$ cat src/rtl/sap_out_display.sv
// Board-side display for the SAP output register: a serial double-dabble engine turns each new
// 8-bit value into three BCD digits, which drive a multiplexed 3-digit seven-segment display.
module sap_out_display #(
  parameter int REFRESH_DIV    = 1000,
  parameter bit SEG_ACTIVE_LOW = 1'b1,
  parameter bit BLANK_LZ       = 1'b1
) (
  input  logic        clk,
  input  logic        reg_clr,
  input  logic        en,
  input  logic [7:0]  out_data,
  output logic [11:0] bcd,
  output logic        valid,
  output logic        busy,
  output logic [6:0]  seg,
  output logic [2:0]  an
);

  localparam logic [1:0] ST_IDLE  = 2'd0;
  localparam logic [1:0] ST_SHIFT = 2'd1;
  localparam logic [1:0] ST_DONE  = 2'd2;

  localparam int            CW      = (REFRESH_DIV > 2) ? $clog2(REFRESH_DIV) : 1;
  localparam logic [CW-1:0] CNT_MAX = CW'(REFRESH_DIV - 1);
  localparam logic [6:0]    SEG_OFF = SEG_ACTIVE_LOW ? 7'h7F : 7'h00;

  logic [1:0]    state;
  logic [7:0]    last_val;
  logic [19:0]   shreg;     // {hundreds, tens, ones, binary}
  logic [2:0]    bit_cnt;
  logic          start;
  logic [CW-1:0] cnt;
  logic [1:0]    idx;
  logic [1:0]    idx_next;
  logic [3:0]    nib;
  logic          blank;
  logic [6:0]    seg_next;

  // One double-dabble step: correct every BCD nibble >= 5, then shift the whole register left.
  function automatic logic [19:0] dabble(input logic [19:0] v);
    logic [19:0] t;
    t = v;
    for (int k = 0; k < 3; k++) begin
      if (t[8+4*k +: 4] >= 4'd5) t[8+4*k +: 4] = t[8+4*k +: 4] + 4'd3;
    end
    return {t[18:0], 1'b0};
  endfunction

  function automatic logic [6:0] seg_decode(input logic [3:0] d);
    case (d)
      4'd0:    return 7'b0111111;
      4'd1:    return 7'b0000110;
      4'd2:    return 7'b1011011;
      4'd3:    return 7'b1001111;
      4'd4:    return 7'b1100110;
      4'd5:    return 7'b1101101;
      4'd6:    return 7'b1111101;
      4'd7:    return 7'b0000111;
      4'd8:    return 7'b1111111;
      4'd9:    return 7'b1101111;
      default: return 7'b0000000;
    endcase
  endfunction

  assign start = (state == ST_IDLE) && en && (out_data != last_val);
  assign busy  = (state != ST_IDLE);

  // NOTE: sequential state uses non-blocking (<=) so every register samples pre-edge values.
  always_ff @(posedge clk or posedge reg_clr) begin
    if (reg_clr) begin
      state    <= ST_IDLE;
      last_val <= 8'h00;
      shreg    <= 20'h0_0000;
      bit_cnt  <= 3'd0;
      bcd      <= 12'h000;
      valid    <= 1'b0;
    end else begin
      valid <= 1'b0;
      case (state)
        ST_IDLE: begin
          if (start) begin
            shreg    <= {12'h000, out_data};
            last_val <= out_data;
            bit_cnt  <= 3'd0;
            state    <= ST_SHIFT;
          end
        end
        ST_SHIFT: begin
          shreg   <= dabble(shreg);
          bit_cnt <= bit_cnt + 3'd1;
          if (bit_cnt == 3'd7) state <= ST_DONE;
        end
        ST_DONE: begin
          bcd   <= shreg[19:8];
          valid <= 1'b1;
          state <= ST_IDLE;
        end
        default: state <= ST_IDLE;
      endcase
    end
  end

  // an and seg are registered from the next index so they switch on the same edge as idx.
  // NOTE: every signal assigned in always_comb gets a default first, so no latch is inferred.
  always_comb begin
    idx_next = idx;
    if (en && cnt == CNT_MAX) idx_next = (idx == 2'd2) ? 2'd0 : idx + 2'd1;

    nib   = bcd[3:0];
    blank = 1'b0;
    case (idx_next)
      2'd1: begin
        nib   = bcd[7:4];
        blank = BLANK_LZ && (bcd[11:8] == 4'd0) && (bcd[7:4] == 4'd0);
      end
      2'd2: begin
        nib   = bcd[11:8];
        blank = BLANK_LZ && (bcd[11:8] == 4'd0);
      end
      default: ;
    endcase

    if (blank)               seg_next = SEG_OFF;
    else if (SEG_ACTIVE_LOW) seg_next = ~seg_decode(nib);
    else                     seg_next = seg_decode(nib);
  end

  always_ff @(posedge clk or posedge reg_clr) begin
    if (reg_clr) begin
      cnt <= '0;
      idx <= 2'd0;
      an  <= 3'b111;
      seg <= SEG_OFF;
    end else if (en) begin
      cnt <= (cnt == CNT_MAX) ? '0 : cnt + 1'b1;
      idx <= idx_next;
      an  <= ~(3'b001 << idx_next);
      seg <= seg_next;
    end else begin
      an  <= 3'b111;
      seg <= SEG_OFF;
    end
  end

endmodule

$ cat config.mk
export PLATFORM = ihp-sg13g2
export DESIGN_NAME = sap_out_display
export DESIGN_NICKNAME = d
export VERILOG_FILES = /design/src/rtl/sap_out_display.sv
export SDC_FILE = /design/constraint.sdc
export NUM_CORES = 1
export LEC_CHECK = 0
export ABC_AREA = 1
export BUFFER_PORTS_ARGS = -buffer_cell sg13g2_buf_2
export CORE_MARGIN = 20
export CORE_UTILIZATION = 30
export CTS_CLUSTER_DIAMETER = 40
export DETAILED_ROUTE_END_ITERATION = 6
export MAX_ROUTING_LAYER = Metal4
export PLACE_DENSITY_LB_ADDON = 0.12
export SYNTH_ARGS = -nofsm -noshare
export SYNTH_HDL_FRONTEND = slang
export SYNTH_SLANG_ARGS = --single-unit
export TNS_END_PERCENT = 30
$ cat constraint.sdc
create_clock -name clk -period 2.3 [get_ports clk]
set_clock_uncertainty 0.1 [all_clocks]
set_input_delay 0.23 -clock clk [delete_from_list [all_inputs] [get_ports clk]]
set_output_delay 0.23 -clock clk [all_outputs]
set_load 0.01 [all_outputs]
==> Yosys cells after proc, flatten, opt, wreduce, memory -nomap -nowiden <==
Memory sizes are Yosys's and may differ from the RTL's.
Cells that the tools add are included.
{ "totals": {"ff_bits": 68, "rom_bits": 112, "in_bits": 11, "output_inout_bits": 24, "wordCells": 65, "n_memories": 1} }
{ "classes": {"n_addsub": 6, "magnitude_cmp": 3, "eq_ne": 10, "shift": 1, "muxes": 20, "bitwise": 2, "n_reduce_logical": 12} }
{ "memory_table": {"columns": ["name", "depth", "width", "read_ports", "rd_clocked_by_memory_dff", "write_ports", "line", "rtl"], "rows": [
  ["(no name shown)", 16, 7, 1, 0, 0, "50", "case (d)"]
]} }
{ "op_table": {"columns": ["cell", "n"], "rows": [
  ["one-hot mux 20 bit (2 select lines)", 1],
  ["two-way mux 7 bit", 3],
  ["two-way mux 20 bit", 1],
  ["greater-or-equal comparator 4 x 3 -> 1 bit, second input constant", 3],
  ["adder 10 x 1 -> 10 bit, second input constant", 1],
  ["== test 10 bit, second input constant", 1],
  ["two-way mux 10 bit", 1],
  ["two-way mux 3 bit", 3],
  ["adder 4 x 2 -> 4 bit, second input constant", 2],
  ["logical NOT 4 bit", 2],
  ["two-way mux 2 bit", 4],
  ["two-way mux 4 bit", 2],
  ["inequality test 8 bit", 1],
  ["one-hot mux 4 bit (2 select lines)", 1],
  ["NOT 7 bit", 1],
  ["== test 2 bit, second input constant", 3],
  ["one-hot mux 3 bit (2 select lines)", 1],
  ["AND reduction 2 bit", 3],
  ["== test 2 x 1 -> 1 bit, second input constant", 2],
  ["logical AND 1 bit", 4],
  ["inequality test 2 bit, second input constant", 2],
  ["one-hot mux 2 bit (2 select lines)", 1],
  ["nonzero test 2 bit", 2],
  ["adder 3 x 1 -> 3 bit, second input constant", 1],
  ["other kinds (8)", 8]
]} }

==> Longest topological paths before layout <==
Gate-level depths: netlist of run 1.
An unclocked memory read counts as a cell.
{ "depth": {"depth_word": 10, "depth_mapped": 16, "ltp_nobuf": 16} }

==> Worst setup path after synthesis of run 1 <==
No wires, ideal clock.
{ "synth_timing": {"path_kind": "input port to flip-flop", "startpoint": "in en", "endpoint": "reg seg[0]", "arrival_time_ps": 1291, "setup_slack_ps": 784, "cell_stages": 15, "path_cell_list": "buf_4 inv_4 nor3_2 nand2_1 nand2_1 nand2_2 inv_2 nand2_2 nand2_2 nor2b_2 nor2_2 nand2_2 nand2_2 nand2_2 a21oi_1"} }
{ "synth_between": {"elab_chain_len": 9, "elab_cells_between_ends": 11, "classes_between": "2 x eq/ne; 6 x mux; 1 x bitwise; 1 x reduce/logical; 1 x memory"} }
{ "synth_rtl": {"columns": ["item", "line", "rtl"], "rows": [
  ["start: declaration", "10", "input logic en,"],
  ["logical AND 1 bit", "107", "if (en && cnt == CNT_MAX) idx_next = (idx == 2'd2) ? 2'd0 : idx + 2'd1;"],
  ["two-way mux 2 bit", "107", null],
  ["== test 2 bit or == test 2 x 1 -> 1 bit (tied branches)", "111", "case (idx_next)"],
  ["one-hot mux 4 bit (2 select lines)", "111", null],
  ["memory (16 x 7 bit)", null, null],
  ["two-way mux 7 bit", "123", "if (blank) seg_next = SEG_OFF;"],
  ["NOT 7 bit", "124", "else if (SEG_ACTIVE_LOW) seg_next = ~seg_decode(nib);"],
  ["two-way mux 7 bit", "123", null],
  ["two-way mux 7 bit *", "134", "end else if (en) begin"],
  ["end signal: assignment", "138", "seg <= seg_next;"],
  ["end: declaration", "15", "output logic [6:0] seg,"]
]} }
Mark *: on every way between the ends. The rest lies on a longest branch, timed or not. The select of a mux whose other input is x is not followed.
A chain may end at the register's enable or synchronous reset.

==> Final worst setup path of run 1 <==
{ "layout_timing": {"startpoint": "reg cnt[0]", "endpoint": "reg seg[1]"} }
{ "layout_between": {"elab_chain_len": 10, "elab_cells_between_ends": 12, "classes_between": "3 x eq/ne; 6 x mux; 1 x bitwise; 1 x reduce/logical; 1 x memory"} }
{ "layout_rtl": {"columns": ["item", "line", "rtl"], "rows": [
  ["start: declaration", "32", "logic [CW-1:0] cnt;"],
  ["start signal: assignment", "135", "cnt <= (cnt == CNT_MAX) ? '0 : cnt + 1'b1;"],
  ["== test 10 bit *", "107", null],
  ["logical AND 1 bit *", "107", null],
  ["two-way mux 2 bit *", "107", null],
  ["== test 2 bit or == test 2 x 1 -> 1 bit (tied branches)", "111", null],
  ["one-hot mux 4 bit (2 select lines)", "111", null],
  ["memory (16 x 7 bit)", null, null],
  ["two-way mux 7 bit", "123", null],
  ["NOT 7 bit", "124", null],
  ["two-way mux 7 bit *", "123", null],
  ["two-way mux 7 bit *", "134", null]
]} }
Marked as above.

==> impl_metrics.json, run 1 <==
{
  "synth_ff_type": "dfrbpq_1",
  "synthDistinctLibCells": 31,
  "synth_cells": 378,
  "cap_viol_max_count": 0,
  "portBuffers": 34,
  "final-seq-area_mm2": 0.00333,
  "cts_resized": 0,
  "nFillCells": 1242,
  "syn-cell-area_mm2": 0.00595,
  "synth-seq-cells": 68,
  "hold_violations": 0,
  "fin_tns_setup_ns": 0,
  "initial_utilization_pct": 31.1,
  "die_area_mm2": 0.0327,
  "post-dp-hpwl_um": 7930,
  "yosysWarnings": 1,
  "antenna_found_initial": 0,
  "critical_path.max_fanout": 8,
  "drv_fanout": 1,
  "track_usage_pct": 6.28,
  "synth_top_area_share_pct": 56.0,
  "synth_area_leaders": "dfrbpq_1 56%, nand2_1 6.8%, nor2_1 6.1%",
  "clkSlewWorstSetupHoldPaths_ns": 0.03,
  "p_per_area_mw_per_mm2": 693,
  "final_core_util_pct": 37.5,
  "vias": 2629,
  "diodes": 0,
  "rsz0062_at_grt": "no",
  "cts_hold_buf": 0,
  "worst_setup_path_end_kind": "flop",
  "finalWirelength_um": 10200,
  "grt_pass1_wl_um": 17100,
  "avgSynthCellArea_um2": 15.7,
  "fin_nets": 456,
  "multi_input_area_mm2": 0.00227,
  "design.portCount": 35,
  "min_path_type": "in2reg",
  "cts_buffers": 17,
  "fmax_ghz": 0.549,
  "drc": 0,
  "cp-start-kind": "flop",
  "setup_viol": 0,
  "violations": "max-fanout violations",
  "routed_via_density": 5.78,
  "cts_tree": "done",
  "drive_gt1_share_pct": 14.7,
  "worst_pin_slew_ns": 0.342,
  "final_common_cell": "dfrbpq_1",
  "drtIter0Drc": 88,
  "dieHeight_um": 181,
  "synth_top_cell_by_area": "dfrbpq_1",
  "core_area_mm2": 0.0191,
  "rows": 36,
  "ir_drop_mv": 4.13,
  "nWellTaps": 0,
  "grt-ovfl-total": 0,
  "layout_common_cells": "68 x dfrbpq_1, 59 x inv_1, 56 x nand2_1, 50 x nor2_1, 38 x o21ai_1",
  "critPathArrivalTime_ns": 1.89,
  "clock-root-buffer": "buf_8",
  "drtPass1Iterations": 4,
  "relSlewSlack_pct": 86.4,
  "area_growth_syn_to_layout_pct": 20.5,
  "drv_slew": 0,
  "period_minus_slack_ns": 1.82,
  "ys_seq_area_share_pct": 56.0,
  "grt_pass1_vias": 2765,
  "gp_congestion": 0.606,
  "grt_max_degree": 17,
  "period_share_pct": 79.2,
  "cts_buffer_depth": 2,
  "detail-route-antenna-nets": 0,
  "clk_latency_ns": 0.29,
  "status": "finished, violations left",
  "cts-htree-levels": 4,
  "wl_per_cell_um": 22.4,
  "die_w_um": 181,
  "clkSinkCount": 68,
  "post-cts-setup-buffers": 0,
  "syn-num-nets": 389,
  "path_class": "reg2reg",
  "worst_ep_required_time_ns": 2.37,
  "static-leakage-power_nw": 784
}
-- cells by family after synthesis --
family                 after synthesis  synth area share, %
multiplexers                         5                 1.52
XOR/XNOR                            10                 2.44
AO/OA/AOI/OAI                       74                 11.7
buffers and inverters               59                 5.94
AND/OR/NAND/NOR                    162                 22.4
flip-flops                          68                 56.0
-- flip-flops by register name, summed over array words and instances, names as in the netlist --
name and flops:
bit_cnt 3, seg 7, shreg 20, last_val 8, idx 2, bcd 12, an 3, state 2
cnt 10, valid 1
-- synth_stat cells, types with 2 or more instances --
library cell / instances
nor3_1: 7
nand2b_1: 5
inv_1: 47
nand2_1: 56
buf_1: 9
nor4_1: 4
nor2b_1: 10
nor2_1: 50
nor2_2: 2
nand2_2: 8
nor3_2: 2
o21ai_1: 38
a21o_1: 2
a22oi_1: 4
nand4_1: 2
xnor2_1: 5
mux2_1: 5
nand3_1: 10
xor2_1: 5
a21oi_1: 28
dfrbpq_1: 68
nand3b_1: 2
-- power by group --
group,switching (mW),internal (mW),total (mW)
logic,0.601,0.448,1.05
registers,0.198,2.24,2.44
clock network,0.424,1.05,1.48
-- layer usage --
| metal | up-vias | wire [µm] | track usage [%] |
|---|---|---|---|
| Metal5 | - | 0 | - |
| Metal4 | 0 | 77 | 0 |
| Metal3 | 21 | 4510 | 7.24 |
| Metal2 | 1179 | 5610 | 11.3 |
| Metal1 | 1429 | - | - |
-- per-stage QoR --
stage	total power, mW	hold slack (ns)	setup slack [ns]	cell area [µm²]	instances
6_report	4.97	0.0413	0.479	7170	455
5_1_grt	5.25	0.0430	0.264	7170	455
4_1_cts	5.02	0.0333	0.477	7170	455
3_5_place_dp	3.52	0.177	0.480	6360	426
3_3_place_gp	3.53	0.178	0.527	6360	426
2_1_floorplan	3.15	0.162	0.574	5950	378
-- critical path, cell delays in order, from the launching register on --
cell	delay, ns
dfrbpq_1	0.21
nand3_1	0.18
nor3_2	0.16
nand4_1	0.14
nand2_2	0.05
buf_1	0.16
nand2_2	0.15
nor2b_1	0.13
inv_1	0.05
nand2_1	0.04
nor2_1	0.05
nand2_1	0.07
nand3_1	0.11
nor2_1	0.07
nor2_1	0.04
-- area by class of cell --
type	count	area share (%)
sequential	68	46.5
inverter	49	3.82
clock buffer	17	10.5
clock inverter	12	0.911
timing repair buffer	58	6.73
multi-input combinational	251	31.6
-- final timing paths --
path	depth (start not counted)	to	start	slack, ns
max	14	seg[1]$_DFF_PP1_	cnt[0]$_DFFE_PP0P_	0.48
min	3	an[1]$_DFF_PP1_	en	0.04
max reg2reg	14	seg[1]$_DFF_PP1_	cnt[0]$_DFFE_PP0P_	0.48
min reg2reg	2	bit_cnt[1]$_DFFE_PP0P_	bit_cnt[1]$_DFFE_PP0P_	0.18
max in group asynchronous	4	bit_cnt[1]$_DFFE_PP0P_	reg_clr	1.41
min in group asynchronous	2	shreg[2]$_DFFE_PP0P_	reg_clr	0.16
Power figures use the tool's default switching activity.
==> run 2, diff against run 1 <==
--- a/config.mk
+++ b/config.mk
@@ -5,7 +5,7 @@
 export SDC_FILE = /design/constraint.sdc
 export NUM_CORES = 1
 export LEC_CHECK = 0
-export ABC_AREA = 1
+export ABC_AREA = 0
 export BUFFER_PORTS_ARGS = -buffer_cell sg13g2_buf_2
 export CORE_MARGIN = 20
 export CORE_UTILIZATION = 30
==> constraint.sdc (replaced) <==
create_clock -name clk -period 1.55 [get_ports clk]
set_clock_uncertainty 0.1 [all_clocks]
set_input_delay 0.155 -clock clk [delete_from_list [all_inputs] [get_ports clk]]
set_output_delay 0.155 -clock clk [all_outputs]
set_load 0.01 [all_outputs]
==> run 2 against run 1 <==
  * The flow finishes with violations (max-fanout violations, negative setup slack)
  * Clock-buffer cell count unchanged
  * Worst setup slack worse by 0.59 ns
  * Design area grew 10%
  * Utilization grew 2.0 points
  * Clock power is 49% higher
  * Via count grew 2.4%
  * Register-to-register slack got worse by 0.59 ns
  * Highest routed layer unchanged
==> impl_metrics.json, run 2 <==
{
  "post-dp-hpwl_um": 8510,
  "dieHeight_um": 184,
  "clk_latency_ns": 0.29,
  "synth_top_cell_by_area": "dfrbpq_1",
  "reg.largest.list": "shreg x20, bcd x12, cnt x10",
  "worst_pin_slew_ns": 0.247,
  "detail-route-antenna-nets": 0,
  "diodes": 0,
  "place_area_mm2": 0.00685,
  "nFillCells": 1251,
  "synth_area_leaders": "dfrbpq_1 54%, mux2_1 10%, o21ai_1 4.5%",
  "worst_ep_required_time_ns": 1.62,
  "wl_per_cell_um": 24.6,
  "final_cell_area_mm2": 0.00792,
  "final_common_cell": "dfrbpq_1",
  "portBuffers": 34,
  "drc": 0,
  "drtPass1Iterations": 4,
  "synthDistinctLibCells": 30,
  "rows": 37,
  "cts_buffer_depth": 2,
  "static-leakage-power_nw": 812,
  "setup_viol": 7,
  "clkSlewWorstSetupHoldPaths_ns": 0.03,
  "status": "finished, violations left",
  "clock-root-buffer": "buf_8",
  "wl_metal4_um": 136,
  "gp_congestion": 0.599,
  "worst_setup_path_end_kind": "flop",
  "drtIter0Drc": 58,
  "rr_worst_depth": 10,
  "cap_viol_max_count": 0,
  "clkSinkCount": 68,
  "wirelength_metal2_um": 6110,
  "rrSetupSlack_ns": -0.12,
  "rsz0062_at_grt": "yes",
  "syn-cell-area_mm2": 0.00619,
  "routed_via_density": 5.84,
  "hold_violations": 0,
  "avgSynthCellArea_um2": 18.2,
  "drv_fanout": 1,
  "synth_cells": 340,
  "cts_buffers": 17,
  "path_class": "reg2reg",
  "core_area_mm2": 0.0201,
  "critPathArrivalTime_ns": 1.73,
  "largest_register_ff_count": 20,
  "antenna_found_initial": 0,
  "grt_pass1_vias": 2744,
  "total_power_mw": 7.51,
  "cts_tree": "done",
  "period_minus_slack_ns": 1.67,
  "track_usage_pct": 6.55,
  "cts-htree-levels": 4,
  "initial_utilization_pct": 30.9,
  "finalWirelength_um": 11300,
  "drive_gt1_share_pct": 19.1,
  "period_share_pct": 107,
  "syn-num-nets": 351,
  "synth_top_area_share_pct": 53.8,
  "synth-seq-cells": 68,
  "grt-ovfl-total": 0,
  "grt_pass1_wl_um": 17900,
  "regMostFlops": "shreg",
  "cp-start-kind": "flop",
  "relSlewSlack_pct": 90.2,
  "ir_drop_mv": 9.98,
  "synth_common_cells": "68 x dfrbpq_1, 35 x mux2_1, 31 x o21ai_1, 23 x nand2_1, 23 x nor2_1",
  "layout_common_cells": "65 x dfrbpq_1, 46 x buf_2, 45 x buf_1, 35 x mux2_1",
  "die_w_um": 184,
  "reg2reg_from": "cnt[9]$_DFFE_PP0P_",
  "hold_slack_ns": 0.00529,
  "wl_metal3_um": 5100,
  "r2r_end": "seg[3]$_DFF_PP1_",
  "vias": 2691,
  "synth_ff_type": "dfrbpq_1",
  "yosysWarnings": 1,
  "synth_most_common_cell": "dfrbpq_1",
  "area_growth_syn_to_layout_pct": 27.8,
  "violations": "max-fanout violations, negative setup slack",
  "final.setup.worst_slack_ns": -0.115,
  "min_path_type": "in2async",
  "final_cells": 461,
  "die_area_mm2": 0.0337,
  "ys_seq_area_share_pct": 53.8,
  "design.portCount": 35,
  "drv_slew": 0,
  "fmax_ghz": 0.601,
  "grt_max_degree": 17,
  "p_per_area_mw_per_mm2": 949,
  "dp.cells": 418,
  "nWellTaps": 0,
  "critical_path.max_fanout": 8,
  "fin_nets": 462,
  "pre_cts_ws_ns": -0.0736
}
run 2: changes by cell type in the layout (fill, tap and decap cells not counted), moves of 8 or more:
cell | before | now
nand3_1 | 10 | 20
buf_1 | 24 | 45
nand2_1 | 56 | 22
buf_2 | 34 | 46
and2_1 | 1 | 15
a21oi_1 | 28 | 13
inv_1 | 59 | 31
dlygate4sd3_1 | 0 | 8
xnor2_1 | 5 | 14
mux2_1 | 5 | 35
nor2_1 | 50 | 22
run 2: critical path, stage by stage, from the launching register on:
cell and delay, ns:
dfrbpq_1 0.18, nand4_1 0.13, buf_1 0.10, nor4_2 0.13
buf_2 0.14, mux2_2 0.19, nor4_2 0.14, buf_4 0.15
nor2_2 0.04, or2_1 0.14, nor3_2 0.10
run 2: worst max path at each step:
stage                        from          endpoint  slack (ns)  cells past startpoint
2_1_floorplan  cnt[1]$_DFFE_PP0P_  seg[5]$_DFF_PP1_       -0.19                      7
3_3_place_gp                   en  seg[3]$_DFF_PP1_       -0.08                     10
3_5_place_dp                   en  seg[0]$_DFF_PP1_       -0.07                     10
4_1_cts        cnt[8]$_DFFE_PP0P_  seg[5]$_DFF_PP1_       -0.05                     10
5_1_grt        cnt[9]$_DFFE_PP0P_  seg[3]$_DFF_PP1_       -0.18                     10
6_report       cnt[9]$_DFFE_PP0P_  seg[3]$_DFF_PP1_       -0.12                     10
run 2: kinds of logic after synthesis:
kind of cell | synth area share (%)
AND/OR/NAND/NOR | 18.4
flip-flops | 53.8
AO/OA/AOI/OAI | 9.16
multiplexers | 10.9
buffers and inverters | 3.34
XOR/XNOR | 4.45
run 2: power by group:
group          switching (mW)  internal, mW
combinational           0.775         0.884
clock                   0.643          1.56
sequential              0.364          3.28
run 2: timing repair:
action | 4_1_cts | 5_1_grt
gates cloned | 0 | 0
hold buffers | 8 | 0
pin swaps | 4 | 12
setup endpoints to repair | 7 | 22
endpoints found under the hold margin | 9 | 0
setup buffers | 1 | 5
resized for setup | 0 | 19
run 2: metrics by stage:
step	setup TNS [ns]	util, %
after global routing	-1.08	39.4
final	-0.499	39.4
after CTS	-0.267	38.9
after global placement	-0.382	34.1
after detailed placement	-0.311	34.1
after floorplan	-1.02	-
run 2: cell type report:
class                      instances  area (µm²)  area share [%]
clock buffer                      17         749            9.46
inverter                          20         111            1.40
sequential                        68        3340            42.1
multi-input combinational        241        2710            34.2
clock inverter                    12        65.3           0.825
timing repair buffer             103         951            12.0
run 2: routing by layer:
layer	GRT usage [%]	vias to the layer above	share of wire [%]
Metal4	0	0	1.2
Metal1	-	1468	-
Metal2	12.0	1183	54
Metal5	-	-	0
Metal3	7.37	40	45
==> run 3, diff against run 2 <==
--- a/config.mk
+++ b/config.mk
@@ -7,6 +7,8 @@
 export LEC_CHECK = 0
 export ABC_AREA = 0
 export BUFFER_PORTS_ARGS = -buffer_cell sg13g2_buf_2
+export CELL_PAD_IN_SITES_DETAIL_PLACEMENT = 0
+export CELL_PAD_IN_SITES_GLOBAL_PLACEMENT = 1
 export CORE_MARGIN = 20
 export CORE_UTILIZATION = 30
 export CTS_CLUSTER_DIAMETER = 40
==> run 3 against run 2 <==
  * The flow still finishes with violations (max-fanout violations, negative setup slack)
  * Power about the same
  * Combinational power about the same
  * Register-to-register slack improved by 0.03 ns
  * Clock-buffer cell count unchanged
  * Global-route usage increased by 0.15 points
  * Design area increased by 0.94%
  * Die area unchanged
  * Fmax increased by 1.9%
  * Non-clock buffer count increased by 11
  * Sequential power about the same
==> impl_metrics.json, run 3 (synthesis gave the netlist of run 2 again) <==
{
  "drc": 0,
  "die_area_mm2": 0.0337,
  "area_growth_syn_to_layout_pct": 29.0,
  "relSlewSlack_pct": 90.7,
  "finalWirelength_um": 11400,
  "cts_buffer_depth": 2,
  "drive_gt1_share_pct": 19.1,
  "largest_register_ff_count": 20,
  "clk_latency_ns": 0.29,
  "setup_viol": 7,
  "dp.cells": 423,
  "fmax_ghz": 0.612,
  "grt-ovfl-total": 0,
  "final_common_cell": "dfrbpq_1",
  "initial_utilization_pct": 30.9,
  "rrSetupSlack_ns": -0.08,
  "place_area_mm2": 0.00690,
  "cts_tree": "done",
  "detail-route-antenna-nets": 0,
  "drv_slew": 0,
  "grt_pass1_wl_um": 18400,
  "post-dp-hpwl_um": 8500,
  "min_path_type": "in2reg",
  "grt_pass1_vias": 2886,
  "portBuffers": 34,
  "status": "finished, violations left",
  "drv_fanout": 1,
  "gp_congestion": 0.593,
  "final-seq-area_mm2": 0.00333,
  "layout_common_cells": "67 x dfrbpq_1, 55 x buf_2, 47 x buf_1, 35 x mux2_1",
  "antenna_found_initial": 0,
  "ir_drop_mv": 14.9,
  "drtPass1Iterations": 4,
  "path_class": "reg2reg",
  "routed_via_density": 5.68,
  "period_minus_slack_ns": 1.63,
  "dieHeight_um": 184,
  "cap_viol_max_count": 0,
  "p_sw_mw": 1.77,
  "track_usage_pct": 6.70,
  "drtIter0Drc": 77,
  "clkSlewWorstSetupHoldPaths_ns": 0.03,
  "final_cell_area_mm2": 0.00799,
  "rsz0062_at_grt": "yes",
  "nFillCells": 1264,
  "hold_slack_ns": 0.0415,
  "worst_pin_slew_ns": 0.234,
  "final_cells": 472,
  "wl_per_cell_um": 24.1,
  "cp-start-kind": "flop",
  "core_area_mm2": 0.0201,
  "diodes": 0,
  "multi_input_area_mm2": 0.00269,
  "die_w_um": 184,
  "violations": "max-fanout violations, negative setup slack",
  "cts_buffers": 17,
  "worst_setup_path_end_kind": "flop",
  "worst_ep_required_time_ns": 1.62,
  "reg.largest.list": "shreg x20, bcd x12, cnt x10",
  "nWellTaps": 0,
  "clock-root-buffer": "buf_8",
  "fin_nets": 473,
  "p_per_area_mw_per_mm2": 941,
  "critPathArrivalTime_ns": 1.70,
  "p_seq_share_pct": 48.3,
  "cts-htree-levels": 4,
  "final.setup.worst_slack_ns": -0.0834,
  "vias": 2682,
  "comb_power_share_pct": 22.3,
  "period_share_pct": 105,
  "hold_violations": 0,
  "p_int_mw": 5.75,
  "clkSinkCount": 68,
  "static-leakage-power_nw": 806,
  "grt_max_degree": 17,
  "critical_path.max_fanout": 8,
  "final_core_util_pct": 39.8,
  "regMostFlops": "shreg",
  "pwr-share-clk_pct": 29.4,
  "design.portCount": 35,
  "rows": 37,
  "sw_frac_of_total_pct": 23.5
}
## run 3: cell count changes in the layout (fill, tap and decap cells not counted), moves of 2 or more
cell / before / now
nor3_2: 2 / 0
buf_2: 46 / 55
a21oi_1: 13 / 15
dfrbpq_1: 65 / 67
buf_1: 45 / 47
dfrbpq_2: 3 / 1
nor3_1: 4 / 6
a21oi_2: 5 / 3
## run 3: worst max-delay path, cell delays in order, from the launching register on
cell and delay [ns]:
dfrbpq_2 0.18, nand4_1 0.13, buf_4 0.11, or4_2 0.30
buf_2 0.11, nand3_1 0.05, nand3_1 0.13, buf_2 0.12
a21oi_2 0.08, buf_2 0.09, nand2b_1 0.06, a21oi_1 0.06
## run 3: path summary, 6_finish.rpt
| check | cells past startpoint | startpoint | endpoint |
|---|---|---|---|
| min | 3 | en | cnt[0]$_DFFE_PP0P_ |
| max in group asynchronous | 4 | reg_clr | cnt[8]$_DFFE_PP0P_ |
| min in group asynchronous | 2 | reg_clr | last_val[5]$_DFFE_PP0P_ |
| max reg2reg | 11 | cnt[2]$_DFFE_PP0P_ | seg[0]$_DFF_PP1_ |
| min reg2reg | 2 | shreg[7]$_DFFE_PP0P_ | shreg[8]$_DFFE_PP0P_ |
| max | 11 | cnt[2]$_DFFE_PP0P_ | seg[0]$_DFF_PP1_ |
## run 3: cell type report
type | instances | area share [%]
sequential | 68 | 41.7
multi-input combinational | 241 | 33.6
timing repair buffer | 114 | 13.1
clock buffer | 17 | 9.38
inverter | 20 | 1.38
clock inverter | 12 | 0.817
## run 3: metal layers
layer / up-vias / wire (µm) / global-route usage (%)
Metal1: 1492 / - / -
Metal2: 1168 / 6170 / 12.0
Metal3: 22 / 5100 / 7.74
Metal4: 0 / 105 / 0
Metal5: - / 0 / -
## run 3: power by group through the flow
| stage | Sequential, mW | Clock, mW | Combinational [mW] |
|---|---|---|---|
| 6_report | 3.63 | 2.21 | 1.68 |
| 5_1_grt | 3.71 | 2.35 | 1.89 |
| 4_1_cts | 3.64 | 2.25 | 1.67 |
| 3_5_place_dp | 3.66 | 0 | 1.63 |
| 3_3_place_gp | 3.66 | 0 | 1.63 |
| 2_1_floorplan | 3.60 | 0 | 1.05 |
## run 3: what timing repair did
action / 4_1_cts / 5_1_grt
setup buffers: 4 / 8
pin swaps: 8 / 7
hold endpoints to repair: 9 / 0
endpoints found under the setup margin: 7 / 11
resized for setup: 4 / 12
hold buffers: 8 / 0
## run 3: per-stage QoR
step	worst slack (ns)	power, mW	TNS, ns
2_1_floorplan	-0.187	4.65	-1.02
3_3_place_gp	-0.141	5.29	-0.791
3_5_place_dp	-0.118	5.29	-0.711
4_1_cts	-0.0636	7.56	-0.358
5_1_grt	-0.241	7.94	-1.51
6_report	-0.0834	7.52	-0.326
